**src/rtl/otl_dma_ring_writer.sv**
```systemverilog
// otl_dma_ring_writer
// Pops packed sample words from the ADC sample FIFO and writes each one as a
// single-word memory write into a circular buffer [base, base + len words).
// It reports the next write index, a wrap pulse and a half-buffer interrupt
// pulse so software can drain one half while capture fills the other.
//
// Optional build feature: define OTL_DMA_WORDCNT_EN to add a free-running
// 32-bit count of accepted writes (word_count) for detecting lapped rings.
//
// Ports:
//   clk          system clock (sys_clk), rising edge
//   reset        asynchronous active-low reset, released synchronously
//   enable       capture enable; its rising edge latches base/length
//   base_addr    ring base byte address (DATAW/8 aligned)
//   ring_words   ring length in words (0 is treated as 1)
//   fifo_rddata  FIFO read data, valid the cycle after fifo_rden
//   fifo_empty   FIFO empty flag
//   fifo_full    FIFO almost-full flag (feeds the sticky overflow flag)
//   fifo_rden    FIFO pop strobe
//   wraddr       memory write byte address
//   wrdata       memory write data
//   wrvalid      write request valid
//   wrready      write accepted
//   wr_ptr       index of the next word to be written
//   wrap         one-cycle pulse after the write that wraps the pointer
//   irq_half     one-cycle pulse after the half-buffer write and each wrap
//   overflow     sticky: fifo_full seen while enabled
//   word_count   accepted-write count (OTL_DMA_WORDCNT_EN only)
//   dbg_state    current FSM state (IDLE=0, POP=1, LOAD=2, WRITE=3)
//
// Handshake: a write transfers on any rising edge where wrvalid and wrready
// are both high. Once wrvalid is raised, it and wraddr/wrdata hold steady
// until that transfer; wrvalid never drops before acceptance.
module otl_dma_ring_writer #(
  parameter int ADDRW = 32,
  parameter int DATAW = 32,
  parameter int PTRW  = 16
) (
  input  logic             clk,
  input  logic             reset,
  input  logic             enable,
  input  logic [ADDRW-1:0] base_addr,
  input  logic [PTRW-1:0]  ring_words,
  input  logic [DATAW-1:0] fifo_rddata,
  input  logic             fifo_empty,
  input  logic             fifo_full,
  output logic             fifo_rden,
  output logic [ADDRW-1:0] wraddr,
  output logic [DATAW-1:0] wrdata,
  output logic             wrvalid,
  input  logic             wrready,
  output logic [PTRW-1:0]  wr_ptr,
  output logic             wrap,
  output logic             irq_half,
  output logic             overflow,
`ifdef OTL_DMA_WORDCNT_EN
  output logic [31:0]      word_count,
`endif
  output logic [1:0]       dbg_state
);

  typedef enum logic [1:0] {
    IDLE  = 2'd0,
    POP   = 2'd1,
    LOAD  = 2'd2,
    WRITE = 2'd3
  } state_t;

  state_t state, state_nxt;

  logic             en_q;
  logic             en_rise;
  logic [ADDRW-1:0] base_q;
  logic [PTRW-1:0]  len_q;
  logic             accept;
  logic             last_word;
  logic             half_word;
  logic [ADDRW-1:0] ptr_off;

  assign en_rise = enable & ~en_q;
  assign accept  = (state == WRITE) & wrready;

  // len_q >= 1 always, so len_q-1 is a valid index. With len_q == 1 the
  // half index underflows to all-ones, which wr_ptr never reaches; the
  // wrap term supplies the interrupt in that case.
  assign last_word = (wr_ptr == len_q - PTRW'(1));
  assign half_word = (wr_ptr == (len_q >> 1) - PTRW'(1));
  assign ptr_off   = ADDRW'(wr_ptr) * ADDRW'(DATAW / 8);

  assign dbg_state = state;

  // State register
  always_ff @(posedge clk or negedge reset) begin
    if (!reset) state <= IDLE;
    else        state <= state_nxt;
  end

  // Next state and strobes
  always_comb begin
    state_nxt = state;
    fifo_rden = 1'b0;
    wrvalid   = 1'b0;
    case (state)
      IDLE: begin
        if (enable && !fifo_empty) state_nxt = POP;
      end
      POP: begin
        fifo_rden = 1'b1;
        state_nxt = LOAD;
      end
      LOAD: begin
        state_nxt = WRITE;
      end
      WRITE: begin
        wrvalid = 1'b1;
        // A popped word always completes; enable only gates the next pop.
        if (wrready) state_nxt = (enable && !fifo_empty) ? POP : IDLE;
      end
      default: state_nxt = IDLE;
    endcase
  end

  // Config latch, datapath, pointer, pulses and sticky flag
  always_ff @(posedge clk or negedge reset) begin
    if (!reset) begin
      en_q     <= 1'b0;
      base_q   <= '0;
      len_q    <= PTRW'(1);
      wraddr   <= '0;
      wrdata   <= '0;
      wr_ptr   <= '0;
      wrap     <= 1'b0;
      irq_half <= 1'b0;
      overflow <= 1'b0;
    end else begin
      en_q     <= enable;
      wrap     <= 1'b0;
      irq_half <= 1'b0;

      if (en_rise) begin
        base_q <= base_addr;
        len_q  <= (ring_words == '0) ? PTRW'(1) : ring_words;
      end

      if (state == LOAD) begin
        wrdata <= fifo_rddata;
        wraddr <= base_q + ptr_off;
      end

      if (accept) begin
        wrap     <= last_word;
        irq_half <= last_word | half_word;
      end

      if (en_rise)     wr_ptr <= '0;
      else if (accept) wr_ptr <= last_word ? '0 : wr_ptr + PTRW'(1);

      // A full FIFO on the enabling edge itself counts for the new session.
      if (en_rise)                 overflow <= fifo_full;
      else if (enable && fifo_full) overflow <= 1'b1;
    end
  end

`ifdef OTL_DMA_WORDCNT_EN
  always_ff @(posedge clk or negedge reset) begin
    if (!reset)      word_count <= '0;
    else if (en_rise) word_count <= '0;
    else if (accept)  word_count <= word_count + 32'd1;
  end
`endif

endmodule

```
**config.mk**
```make
export PLATFORM = ihp-sg13g2
export DESIGN_NAME = otl_dma_ring_writer
export DESIGN_NICKNAME = d
export VERILOG_FILES = /design/src/rtl/otl_dma_ring_writer.sv
export SDC_FILE = /design/constraint.sdc
export NUM_CORES = 1
export LEC_CHECK = 0
export ABC_AREA = 1
export ABC_CLOCK_PERIOD_IN_PS = 3360
export BUFFER_PORTS_ARGS = -buffer_cell sg13g2_buf_2
export CAP_MARGIN = 30
export CORE_UTILIZATION = 40
export DETAILED_ROUTE_END_ITERATION = 7
export PLACE_DENSITY = 0.7
export SYNTH_ARGS = -nofsm -noshare
export SYNTH_HDL_FRONTEND = slang
export SYNTH_SLANG_ARGS = --single-unit
export TNS_END_PERCENT = 30
```
**constraint.sdc**
```tcl
create_clock -name clk -period 3.36 [get_ports clk]
set_clock_uncertainty 0.15 [all_clocks]
set_input_delay 0.672 -clock clk [delete_from_list [all_inputs] [get_ports clk]]
set_output_delay 0.672 -clock clk [all_outputs]
set_load 0.1 [all_outputs]
```
==> reports/metrics.csv, run 1 <==
stage,metric,value,unit
status,status,"finished, violations left",
status,violated_checks,max-fanout violations,
final_layout,layout_utilization,51.3,%
timing,setup_viol,0,
yosys,syn-num-nets,852,
timing,achievable-frequency,384,MHz
final_layout,nets,1100,
worst_setup_path,critical_path.reg2reg.startpoint,len_q[1],
floorplan,coreArea,30800,um2
placed_design,place.gp.congestion,0.521,
yosys,yosys.cell_count.top_type,sg13g2_nand2_1,
placed_design,dp_worst_setup_slack,0.767,ns
yosys,synth_cells,766,
job,max-cap-violations,0,
timing,max_slew_margin,84.2,%
drt,vias,5626,
yosys,netlist_area_before_placement,12600,um2
worst_setup_path,crit_path_start_kind,flop,
worst_setup_path,timing.critical_path.to_type,flop,
clock_tree,post_cts_setup_buffer_count,0,
clock_tree,cts.hold.buffers_added,0,
floorplan,start_util,40.9,%
hold_path,timing.hold.worst.start,wraddr[27],
yosys,seq_area_frac_synth,52.1,%
final_layout,synthToLayoutAreaGrowth,25.4,%
yosys,netlist.top_cell.by_area,sg13g2_dfrbpq_1,
worst_setup_path,rrSetupSlack,0.75,ns
yosys,synth_flop_cell,sg13g2_dfrbpq_1,
pwr,power_leakage,1050,nW
clock_tree,clock-sinks,134,
yosys,synthTopCellsByCount,"sg13g2_nand2_1 (164), sg13g2_dfrbpq_1 (134), sg13g2_inv_1 (74)",
yosys,number_of_storage_elements_in_the_synthesis_netlist,134,
drt,wire_per_inst,25.0,um
placed_design,total_placed_cells_including_tap_cells,963,
worst_setup_path,criticalPathCategory,flop to flop,
yosys,synth.distinct_cells,31,
worst_setup_path,r2r.worst_path.cells,18,
floorplan,die_width,212,um
global_routing,first_global_vias,5806,
clock_tree,clkSlewWorstSetupHoldPaths,0.03,ns
drt,drt-vias-per-instance,5.53,
pwr,vdd_drop_max,0.00633,V
drt,drt_wl_total,25.5,mm
placed_design,post_dp_cell_area,14300,um2
timing,finalCritPeriodShare,77.6,%
final_layout,stdcell_count,1018,
drt,drt_pass1_iterations,4,
global_routing,grt_antenna_before_repair,0,
timing,final_layout_setup_total_negative_slack,0,ns
yosys,yosysTopAreaCellShare,52.1,%
yosys,synth-simple-area-share,19.7,%
pwr,post-layout-total-power,7.57,mW
worst_setup_path,timing.critical_path.required,3.46,ns
timing,worstMarginPinSlew,0.397,ns
clock_tree,cts.path.max_buffers,3,
global_routing,global_route_overflow,0,
hold_path,worstHoldEndpoint,wraddr[27],
yosys,synth.area.mux_share,7.94,%
yosys,synth.avg_cell_area,16.4,um2
timing,fin_ws,0.753,ns
clock_tree,worst_skew_pair.late_latency,0.37,ns
timing,pins_over_their_fanout_limit,1,
timing,holdWs,0.141,ns
drt,drc_errors,0,
timing,timing_max_transition_violations_final,0,
worst_setup_path,critical_path.reg2reg.endpoint,wr_ptr[1],
yosys,compound_gate_portion_of_the_synthesized_area,7.06,%
global_routing,aggregate_global_route_resource_usage,7.59,%
drt,detail_route.iter0.violations,264,
floorplan,die_h,212,um
floorplan,design.portCount,173,
global_routing,grt_max_degree,17,
final_layout,finish.instance_area,15800,um2
yosys,xor_and_xnor_area_share_after_synthesis,7.49,%
final_layout,insertedDiodeCount,0,
clock_tree,htree_levels,5,
yosys,top_area_cells_in_the_synthesized_netlist,"sg13g2_dfrbpq_1 (52%), sg13g2_nand2_1 (9.4%), sg13g2_mux2_1 (7.8%)",
yosys,yosysWarningCount,1,
hold_path,worstHoldPathType,flop to flop,
floorplan,die-area,45100,um2
final_layout,layout-drive-gt1-share,23.4,%
worst_setup_path,worstPathArrival,2.70,ns
placed_design,hpwlAfterDp,20.1,mm
clock_tree,cts_tree,done,
final_layout,filler_cell_count,1745,
pwr,pwr_density_cell,479,nW/um2
timing,timing_hold_violations_final,0,
floorplan,row_count,46,
timing,rsz0062_at_grt,no,
yosys,combinational_family_with_the_most_area_after_synthesis,simple AND/OR/NAND/NOR gates,
clock_tree,cts_buffers,49,
worst_setup_path,crit_fanout,8,
placed_design,port_buffers,172,
floorplan,floorplan.tapcells,0,
drt,antenna_left,0,
clock_tree,cts.repair.resized,0,
hold_path,worst_hold_path.num_cells,2,
timing,min_period,2.61,ns
global_routing,grt_first_pass_wirelength,39.1,mm
clock_tree,ctsRootBufferMaster,sg13g2_buf_8,
## cells in the final DEF (no fill, tap or decap), drive strengths merged
cell type | netlist | final
mux2 | 55 | 55
buf | 27 | 274
nor2b | 8 | 8
a22oi | 1 | 1
xnor2 | 60 | 60
nand2 | 167 | 167
and2 | 3 | 3
nor2 | 65 | 65
dfrbpq | 134 | 134
nand3 | 27 | 27
a21o | 3 | 3
o21ai | 61 | 61
inv | 78 | 84
a221oi | 1 | 1
a21oi | 30 | 30
nand4 | 6 | 6
nand2b | 11 | 11
nand3b | 5 | 5
nor3 | 11 | 11
xor2 | 5 | 5
nor4 | 7 | 7
## report_power, final
| group | internal [mW] | switching [mW] |
|---|---|---|
| clock | 1.41 | 0.586 |
| sequential | 2.80 | 0.170 |
| combinational | 0.635 | 1.96 |
| total | 4.85 | 2.72 |
## worst max-delay path: stages, from the launching register on
cell	delay [ns]
sg13g2_dfrbpq_1	0.23
sg13g2_nor3_2	0.17
sg13g2_nand2b_2	0.11
sg13g2_nor2_2	0.09
sg13g2_nand2_2	0.09
sg13g2_nor3_2	0.17
sg13g2_nand3_1	0.19
sg13g2_nor2_2	0.14
sg13g2_nand3_1	0.17
sg13g2_nor2_2	0.10
sg13g2_xnor2_1	0.10
sg13g2_o21ai_1	0.10
sg13g2_nor3_1	0.06
sg13g2_nand2_2	0.06
sg13g2_nand2b_2	0.06
sg13g2_nor2_2	0.13
sg13g2_buf_1	0.19
sg13g2_nand3b_1	0.11
sg13g2_nand2_1	0.05
## logic make-up (layout without fill, tap and decap cells)
family                    count (synthesis)  in the layout
and+or+nand+nor                         310            310
DFF                                     134            134
buffers and inverters                   106            358
AOI/OAI and AO/OA                        96             96
xor gates and xnor gates                 65             65
muxes                                    55             55
## layer usage
layer	GRT usage, %	vias to the layer above	wire [um]
Metal4	0	0	647
Metal1	-	3069	-
Metal2	17.6	2454	12600
Metal3	13.1	103	12300
Metal5	0	-	0
## registers in the layout (all words and copies together), names as in the netlist
| signal | count |
|---|---|
| overflow | 1 |
| wr_ptr | 16 |
| wrap | 1 |
| len_q | 16 |
| dbg_state | 2 |
| wrdata | 32 |
| irq_half | 1 |
| en_q | 1 |
| wraddr | 32 |
| base_q | 32 |
## worst max path at each step
stage	from	endpoint	slack [ns]
after floorplan	wr_ptr[0]	wr_ptr[15]	0.90
after global placement	len_q[1]	wr_ptr[1]	0.89
after detailed placement	len_q[1]	wr_ptr[1]	0.77
after CTS	len_q[1]	wr_ptr[1]	0.76
after global routing	len_q[1]	wr_ptr[1]	0.43
final	len_q[1]	wr_ptr[1]	0.75
## area by class of cell
class / count / area, um2 / area share, %
repair buffers: 225 / 1950 / 12.3
clock buffers: 49 / 1500 / 9.52
inverters: 78 / 432 / 2.73
flip-flops and latches: 134 / 6560 / 41.6
multi-input cells: 526 / 5320 / 33.7
clock inverters: 6 / 32.7 / 0.207
(Power assumes the default switching activity.)
==> run 2, diff against run 1 <==
- ABC_AREA: 1 -> 0
- ABC_CLOCK_PERIOD_IN_PS: 3360 -> 2600
- PLACE_DENSITY: 0.7 -> 0.69
- clock period: 3.36 -> 2.6 ns (I/O delays scaled with it)
==> reports/metrics.csv, run 2 <==
stage,metric,value,unit
worst_setup_path,critical-path-slowest-cell,sg13g2_or4_1,
floorplan,coreArea,33200,um2
worst_setup_path,timing.critical_path.to_type,flop,
placed_design,port_buffers,172,
worst_setup_path,critical_path.reg2reg.startpoint,len_q[3],
pwr,clkPwrFrac,25.6,%
placed_design,place.gp.congestion,0.506,
pwr,sequentialPowerShare,38.9,%
drt,drt_wl_total,26.9,mm
pwr,p_sw_share,36.3,%
final_layout,nets,1087,
status,status,"finished, violations left",
drt,drt-vias-per-instance,5.89,
yosys,synth_flop_cell,sg13g2_dfrbpq_1,
hold_path,worstHoldPathType,flop to flop,
global_routing,first_global_vias,6088,
global_routing,aggregate_global_route_resource_usage,7.46,%
worst_setup_path,worstPathArrival,2.31,ns
yosys,synth.avg_cell_area,17.6,um2
global_routing,grt_max_degree,17,
drt,drt_pass1_iterations,4,
worst_setup_path,timing.critical_path.required,2.68,ns
job,max-cap-violations,0,
final_layout,layout-drive-gt1-share,22.8,%
floorplan,start_util,40.5,%
clock_tree,cts_buffers,49,
clock_tree,cts.repair.resized,0,
timing,final_layout_setup_total_negative_slack,0,ns
placed_design,hpwlAfterDp,21.3,mm
clock_tree,cts.hold.buffers_added,0,
floorplan,floorplan.tapcells,0,
drt,detail_route.iter0.violations,226,
worst_setup_path,rrSetupSlack,0.37,ns
worst_setup_path,criticalPathCategory,flop to flop,
final_layout,layout_utilization,49.6,%
final_layout,layout.cells.most_common,sg13g2_buf_2,
pwr,comb_power_share,35.5,%
hold_path,timing.hold.worst.start,wraddr[31],
yosys,synth.distinct_cells,34,
drt,vias,5915,
pwr,net-switching-power,3.67,mW
drt,wire_per_inst,26.7,um
clock_tree,htree_levels,5,
worst_setup_path,ordered_list_of_cells_on_the_worst_path,or4_1 -> nor4_2 -> a21oi_1 -> a21o_1 -> a221oi_1 -> nor4_2 -> nor3_2 -> buf_1 -> buf_1 -> nand4_1 -> o21ai_1,
timing,fin_ws,0.369,ns
floorplan,die_width,218,um
worst_setup_path,crit_fanout,8,
yosys,yosysWarningCount,1,
clock_tree,clkSlewWorstSetupHoldPaths,0.03,ns
pwr,power_leakage,1150,nW
clock_tree,cts_tree,done,
timing,worstMarginPinSlew,0.378,ns
timing,setup_viol,0,
yosys,synth_cells,763,
yosys,synthTopCellsByCount,"sg13g2_dfrbpq_1 (134), sg13g2_mux2_1 (79), sg13g2_nand2_1 (72)",
final_layout,mostFrequentLayoutCells,"sg13g2_buf_2 (172), sg13g2_dfrbpq_1 (134), sg13g2_mux2_1 (79), sg13g2_buf_1 (78), sg13g2_nand2_1 (72)",
clock_tree,clock-sinks,134,
floorplan,die-area,47600,um2
clock_tree,cts.path.max_buffers,3,
worst_setup_path,launching_element_of_the_worst_setup_path,len_q[3],
global_routing,global_route_overflow,0,
placed_design,dp_worst_setup_slack,0.378,ns
timing,rsz0062_at_grt,no,
final_layout,insertedDiodeCount,0,
hold_path,worst_hold_path.num_cells,2,
floorplan,row_count,48,
placed_design,post_dp_cell_area,14900,um2
yosys,seq_area_frac_synth,48.9,%
timing,max_slew_margin,84.9,%
yosys,top_area_cells_in_the_synthesized_netlist,"sg13g2_dfrbpq_1 (49%), sg13g2_mux2_1 (11%), sg13g2_xnor2_1 (5.4%)",
yosys,yosys.cell_count.top_type,sg13g2_dfrbpq_1,
hold_path,worstHoldEndpoint,wraddr[31],
final_layout,largestRegisters,"base_q x32, wraddr x32, wrdata x32",
floorplan,design.portCount,173,
status,violated_checks,max-fanout violations,
drt,antenna_left,0,
yosys,netlist_area_before_placement,13400,um2
yosys,yosysTopAreaCellShare,48.9,%
yosys,syn-num-nets,849,
floorplan,die_h,218,um
worst_setup_path,r2r.worst_path.cells,11,
yosys,number_of_storage_elements_in_the_synthesis_netlist,134,
timing,min_period,2.23,ns
clock_tree,ctsRootBufferMaster,sg13g2_buf_8,
timing,timing_hold_violations_final,0,
pwr,pwr_density_cell,613,nW/um2
global_routing,grt_antenna_before_repair,0,
timing,achievable-frequency,448,MHz
global_routing,grt_first_pass_wirelength,41.3,mm
pwr,vdd_drop_max,0.00916,V
final_layout,synthToLayoutAreaGrowth,22.7,%
worst_setup_path,critical-path-max-stage-delay,0.27,ns
worst_setup_path,critical_path.reg2reg.endpoint,wr_ptr[15],
timing,pins_over_their_fanout_limit,1,
yosys,netlist.top_cell.by_area,sg13g2_dfrbpq_1,
clock_tree,post_cts_setup_buffer_count,0,
worst_setup_path,crit_path_start_kind,flop,
final_layout,finish.instance_area,16500,um2
drt,drc_errors,0,
pwr,internal-power,6.42,mW
timing,timing_max_transition_violations_final,0,
clock_tree,worst_skew_pair.late_latency,0.37,ns
timing,finalCritPeriodShare,85.8,%
[run 2: cell types whose count changed after synthesis, sizes merged, moves of 9 or more]
cell | before | now
or2 | 0 | 9
nor2 | 65 | 39
xor2 | 5 | 20
nor2b | 8 | 19
xnor2 | 60 | 50
and2 | 3 | 21
mux2 | 55 | 80
a22oi | 1 | 19
nand3 | 27 | 15
nand2 | 167 | 72
buf | 27 | 63
inv | 78 | 25
[run 2: worst max-delay path: cells and delay by family (launching register included)]
kind	cells	cell delay, ns
simple gates	5	0.88
flops	1	0.24
buf+inv	2	0.32
compound gates	4	0.50
[run 2: kinds of logic (layout without fill, tap and decap cells)]
kind of cell,count (synthesis),in the layout,share of synthesized area (%)
buffers and inverters,88,330,5.64
AO/OA/AOI/OAI,133,133,9.71
multiplexers,80,80,10.8
flip-flops,134,134,48.9
AND/OR/NAND/NOR,258,258,17.4
XOR/XNOR,70,70,7.57
[run 2: final cells by class]
| type | count | area [um2] |
|---|---|---|
| Fill cell | 1918 | 16700 |
| Sequential cell | 134 | 6560 |
| Multi-Input combinational cell | 541 | 6110 |
| Timing Repair Buffer | 250 | 2130 |
| Clock buffer | 49 | 1500 |
| Inverter | 25 | 136 |
| Clock inverter | 6 | 32.7 |
[run 2: stage by stage]
step	cells	hold WS [ns]	power [mW]
after floorplan	763	0.147	6.81
after global placement	950	0.121	7.52
after detailed placement	950	0.125	7.56
after CTS	1005	0.132	10.2
after global routing	1005	0.128	10.5
final	1005	0.126	10.1
[run 2: power groups by stage]
stage          Clock (mW)  Sequential (mW)  Combinational (mW)
2_1_floorplan           0             5.64                1.18
3_3_place_gp            0             3.93                3.59
3_5_place_dp            0             3.95                3.61
4_1_cts              2.61             3.94                3.62
5_1_grt              2.71             3.99                3.78
6_report             2.58             3.92                3.58
[run 2: worst max path at each step]
stage	slack, ns	endpoint	cells after the start
after floorplan	0.35	wraddr[30]	11
after global placement	0.45	wr_ptr[15]	11
after detailed placement	0.38	wr_ptr[15]	11
after CTS	0.37	wr_ptr[15]	11
final	0.37	wr_ptr[15]	11
after global routing	0.20	wr_ptr[15]	11
[run 2: layer usage]
metal / global-route usage, % / wire length, um / vias up
Metal4: 0 / 423 / 0
Metal2: 18.9 / 14900 / 2637
Metal5: 0 / 0 / -
Metal1: - / - / 3202
Metal3: 11.7 / 11500 / 76
==> run 3, diff against run 2 <==
- ABC_CLOCK_PERIOD_IN_PS: 2600 -> 2300
- clock period: 2.6 -> 2.3 ns (I/O delays scaled with it)
==> reports/metrics.csv, run 3 (synthesis gave the netlist of run 2 again) <==
stage,metric,value,unit
status,violated_checks,max-fanout violations,
final_layout,register_area,6560,um2
drt,drt_pass1_iterations,5,
floorplan,die_h,218,um
timing,worstMarginPinSlew,0.369,ns
clock_tree,cts_buffers,49,
drt,drt-metal2-wl,15.0,mm
timing,rsz0062_at_grt,no,
floorplan,coreArea,33200,um2
timing,timing_hold_violations_final,0,
global_routing,grt_antenna_before_repair,0,
worst_setup_path,crit_path_start_kind,flop,
worst_setup_path,critical_path.reg2reg.endpoint,wr_ptr[13],
drt,drc_errors,0,
pwr,net-switching-power,4.15,mW
timing,achievable-frequency,465,MHz
timing,finalCritPeriodShare,93.5,%
worst_setup_path,crit_top_cell,sg13g2_nor4_2,
drt,detail_route.iter0.violations,253,
pwr,pwr_density_cell,693,nW/um2
final_layout,mostFrequentLayoutCells,"sg13g2_buf_2 (176), sg13g2_dfrbpq_1 (134), sg13g2_mux2_1 (79), sg13g2_buf_1 (73), sg13g2_nand2_1 (72)",
placed_design,place.gp.congestion,0.503,
worst_setup_path,critical_path.reg2reg.startpoint,len_q[4],
drt,wire_per_inst,27.2,um
global_routing,grt_first_pass_wirelength,42.3,mm
worst_setup_path,critical-path-max-stage-delay,0.27,ns
placed_design,port_buffers,172,
final_layout,insertedDiodeCount,0,
final_layout,largestRegisters,"base_q x32, wraddr x32, wrdata x32",
floorplan,row_count,48,
clock_tree,clock-sinks,134,
pwr,clkPwrFrac,25.5,%
drt,drt_wl_total,27.3,mm
final_layout,filler_cell_count,1903,
worst_setup_path,rrSetupSlack,0.15,ns
global_routing,global_route_overflow,0,
global_routing,aggregate_global_route_resource_usage,7.64,%
clock_tree,cts.path.max_buffers,3,
worst_setup_path,critical-path-slowest-cell,sg13g2_or4_1,
timing,setup_viol,0,
drt,wl_metal3,11.7,mm
global_routing,grt_max_degree,17,
drt,antenna_left,0,
pwr,internal-power,7.26,mW
timing,final_layout_setup_total_negative_slack,0,ns
pwr,comb_power_share,35.5,%
final_layout,layout-drive-gt1-share,23.2,%
hold_path,worstHoldEndpoint,en_q,
drt,vias,5976,
final_layout,multiInputGateArea,6110,um2
floorplan,start_util,40.5,%
floorplan,die_width,218,um
final_layout,layout.cells.most_common,sg13g2_buf_2,
clock_tree,clkSlewWorstSetupHoldPaths,0.03,ns
job,max-cap-violations,0,
worst_setup_path,r2r.worst_path.cells,10,
drt,routed-wl-metal4,521,um
hold_path,timing.hold.worst.start,enable,
timing,timing_max_transition_violations_final,0,
worst_setup_path,crit_fanout,8,
pwr,power_leakage,1160,nW
timing,pins_over_their_fanout_limit,1,
clock_tree,cts.hold.buffers_added,0,
timing,max_slew_margin,85.3,%
hold_path,worst_hold_path.num_cells,1,
clock_tree,post_cts_setup_buffer_count,0,
timing,min_period,2.15,ns
status,status,"finished, violations left",
clock_tree,htree_levels,5,
clock_tree,cts.repair.resized,0,
pwr,sequentialPowerShare,39.0,%
floorplan,die-area,47600,um2
worst_setup_path,timing.critical_path.required,2.38,ns
final_layout,nets,1086,
clock_tree,ctsRootBufferMaster,sg13g2_buf_8,
placed_design,hpwlAfterDp,21.6,mm
worst_setup_path,worstPathArrival,2.23,ns
drt,topmost_layer_with_routed_signal_wires,Metal4,
global_routing,first_global_vias,6159,
hold_path,worstHoldPathType,primary input to flop,
placed_design,post_dp_cell_area,14900,um2
worst_setup_path,criticalPathCategory,flop to flop,
floorplan,design.portCount,173,
floorplan,floorplan.tapcells,0,
final_layout,synthToLayoutAreaGrowth,22.7,%
pwr,p_sw_share,36.4,%
final_layout,finish.instance_area,16500,um2
clock_tree,cts_tree,done,
worst_setup_path,ordered_list_of_cells_on_the_worst_path,or4_1 -> nor4_2 -> a21oi_1 -> a21o_1 -> a221oi_1 -> nor4_2 -> nor3_2 -> buf_1 -> nand4_1 -> a22oi_1,
pwr,vdd_drop_max,0.0101,V
worst_setup_path,timing.critical_path.to_type,flop,
drt,drt-vias-per-instance,5.95,
clock_tree,worst_skew_pair.late_latency,0.37,ns
==> run 3: cell type report <==
| cell class | instances | share of cell area, % |
|---|---|---|
| flip-flops and latches | 134 | 39.9 |
| repair buffers | 249 | 12.9 |
| multi-input cells | 541 | 37.1 |
| clock inverters | 6 | 0.198 |
| clock buffers | 49 | 9.13 |
| inverters | 25 | 0.826 |
==> run 3: worst max-delay path by stage <==
stage | start | endpoint | slack (ns) | cells after the start
2_1_floorplan | wr_ptr[6] | wraddr[30] | 0.05 | 11
3_3_place_gp | wr_ptr[0] | wraddr[25] | 0.21 | 9
3_5_place_dp | wr_ptr[0] | wraddr[25] | 0.16 | 9
4_1_cts | wr_ptr[0] | wraddr[25] | 0.17 | 9
5_1_grt | len_q[4] | wr_ptr[13] | 0.0007 | 10
6_report | len_q[4] | wr_ptr[13] | 0.15 | 10
==> run 3: routing by layer <==
layer / up-vias / track usage (%)
Metal5: - / 0
Metal4: 0 / 0
Metal1: 3210 / -
Metal3: 91 / 11.7
Metal2: 2675 / 19.7
==> run 3: metrics by stage <==
stage	utilization, %	hold slack [ns]	setup slack [ns]	std cells	total power, mW
floorplan	-	0.147	0.0541	763	7.70
global placement	45.0	0.121	0.208	949	8.51
detailed placement	45.0	0.125	0.164	949	8.55
CTS	49.6	0.0756	0.169	1004	11.5
global route	49.6	0.0671	0.000722	1004	11.9
finish	49.6	0.0865	0.149	1004	11.4
==> run 3: power by group through the flow <==
stage	Sequential [mW]	Combinational, mW	Clock, mW
after floorplan	6.37	1.33	0
after global placement	4.45	4.06	0
after detailed placement	4.47	4.08	0
after CTS	4.46	4.08	2.95
after global routing	4.52	4.27	3.07
final	4.45	4.05	2.92
==> run 3: worst max-delay path: cells and delay by family, from the launching register on <==
| kind | cells | cell delay (ns) |
|---|---|---|
| AO/OA/AOI/OAI | 4 | 0.55 |
| AND/OR/NAND/NOR | 5 | 0.88 |
| buffers and inverters | 1 | 0.18 |
| flip-flops | 1 | 0.24 |
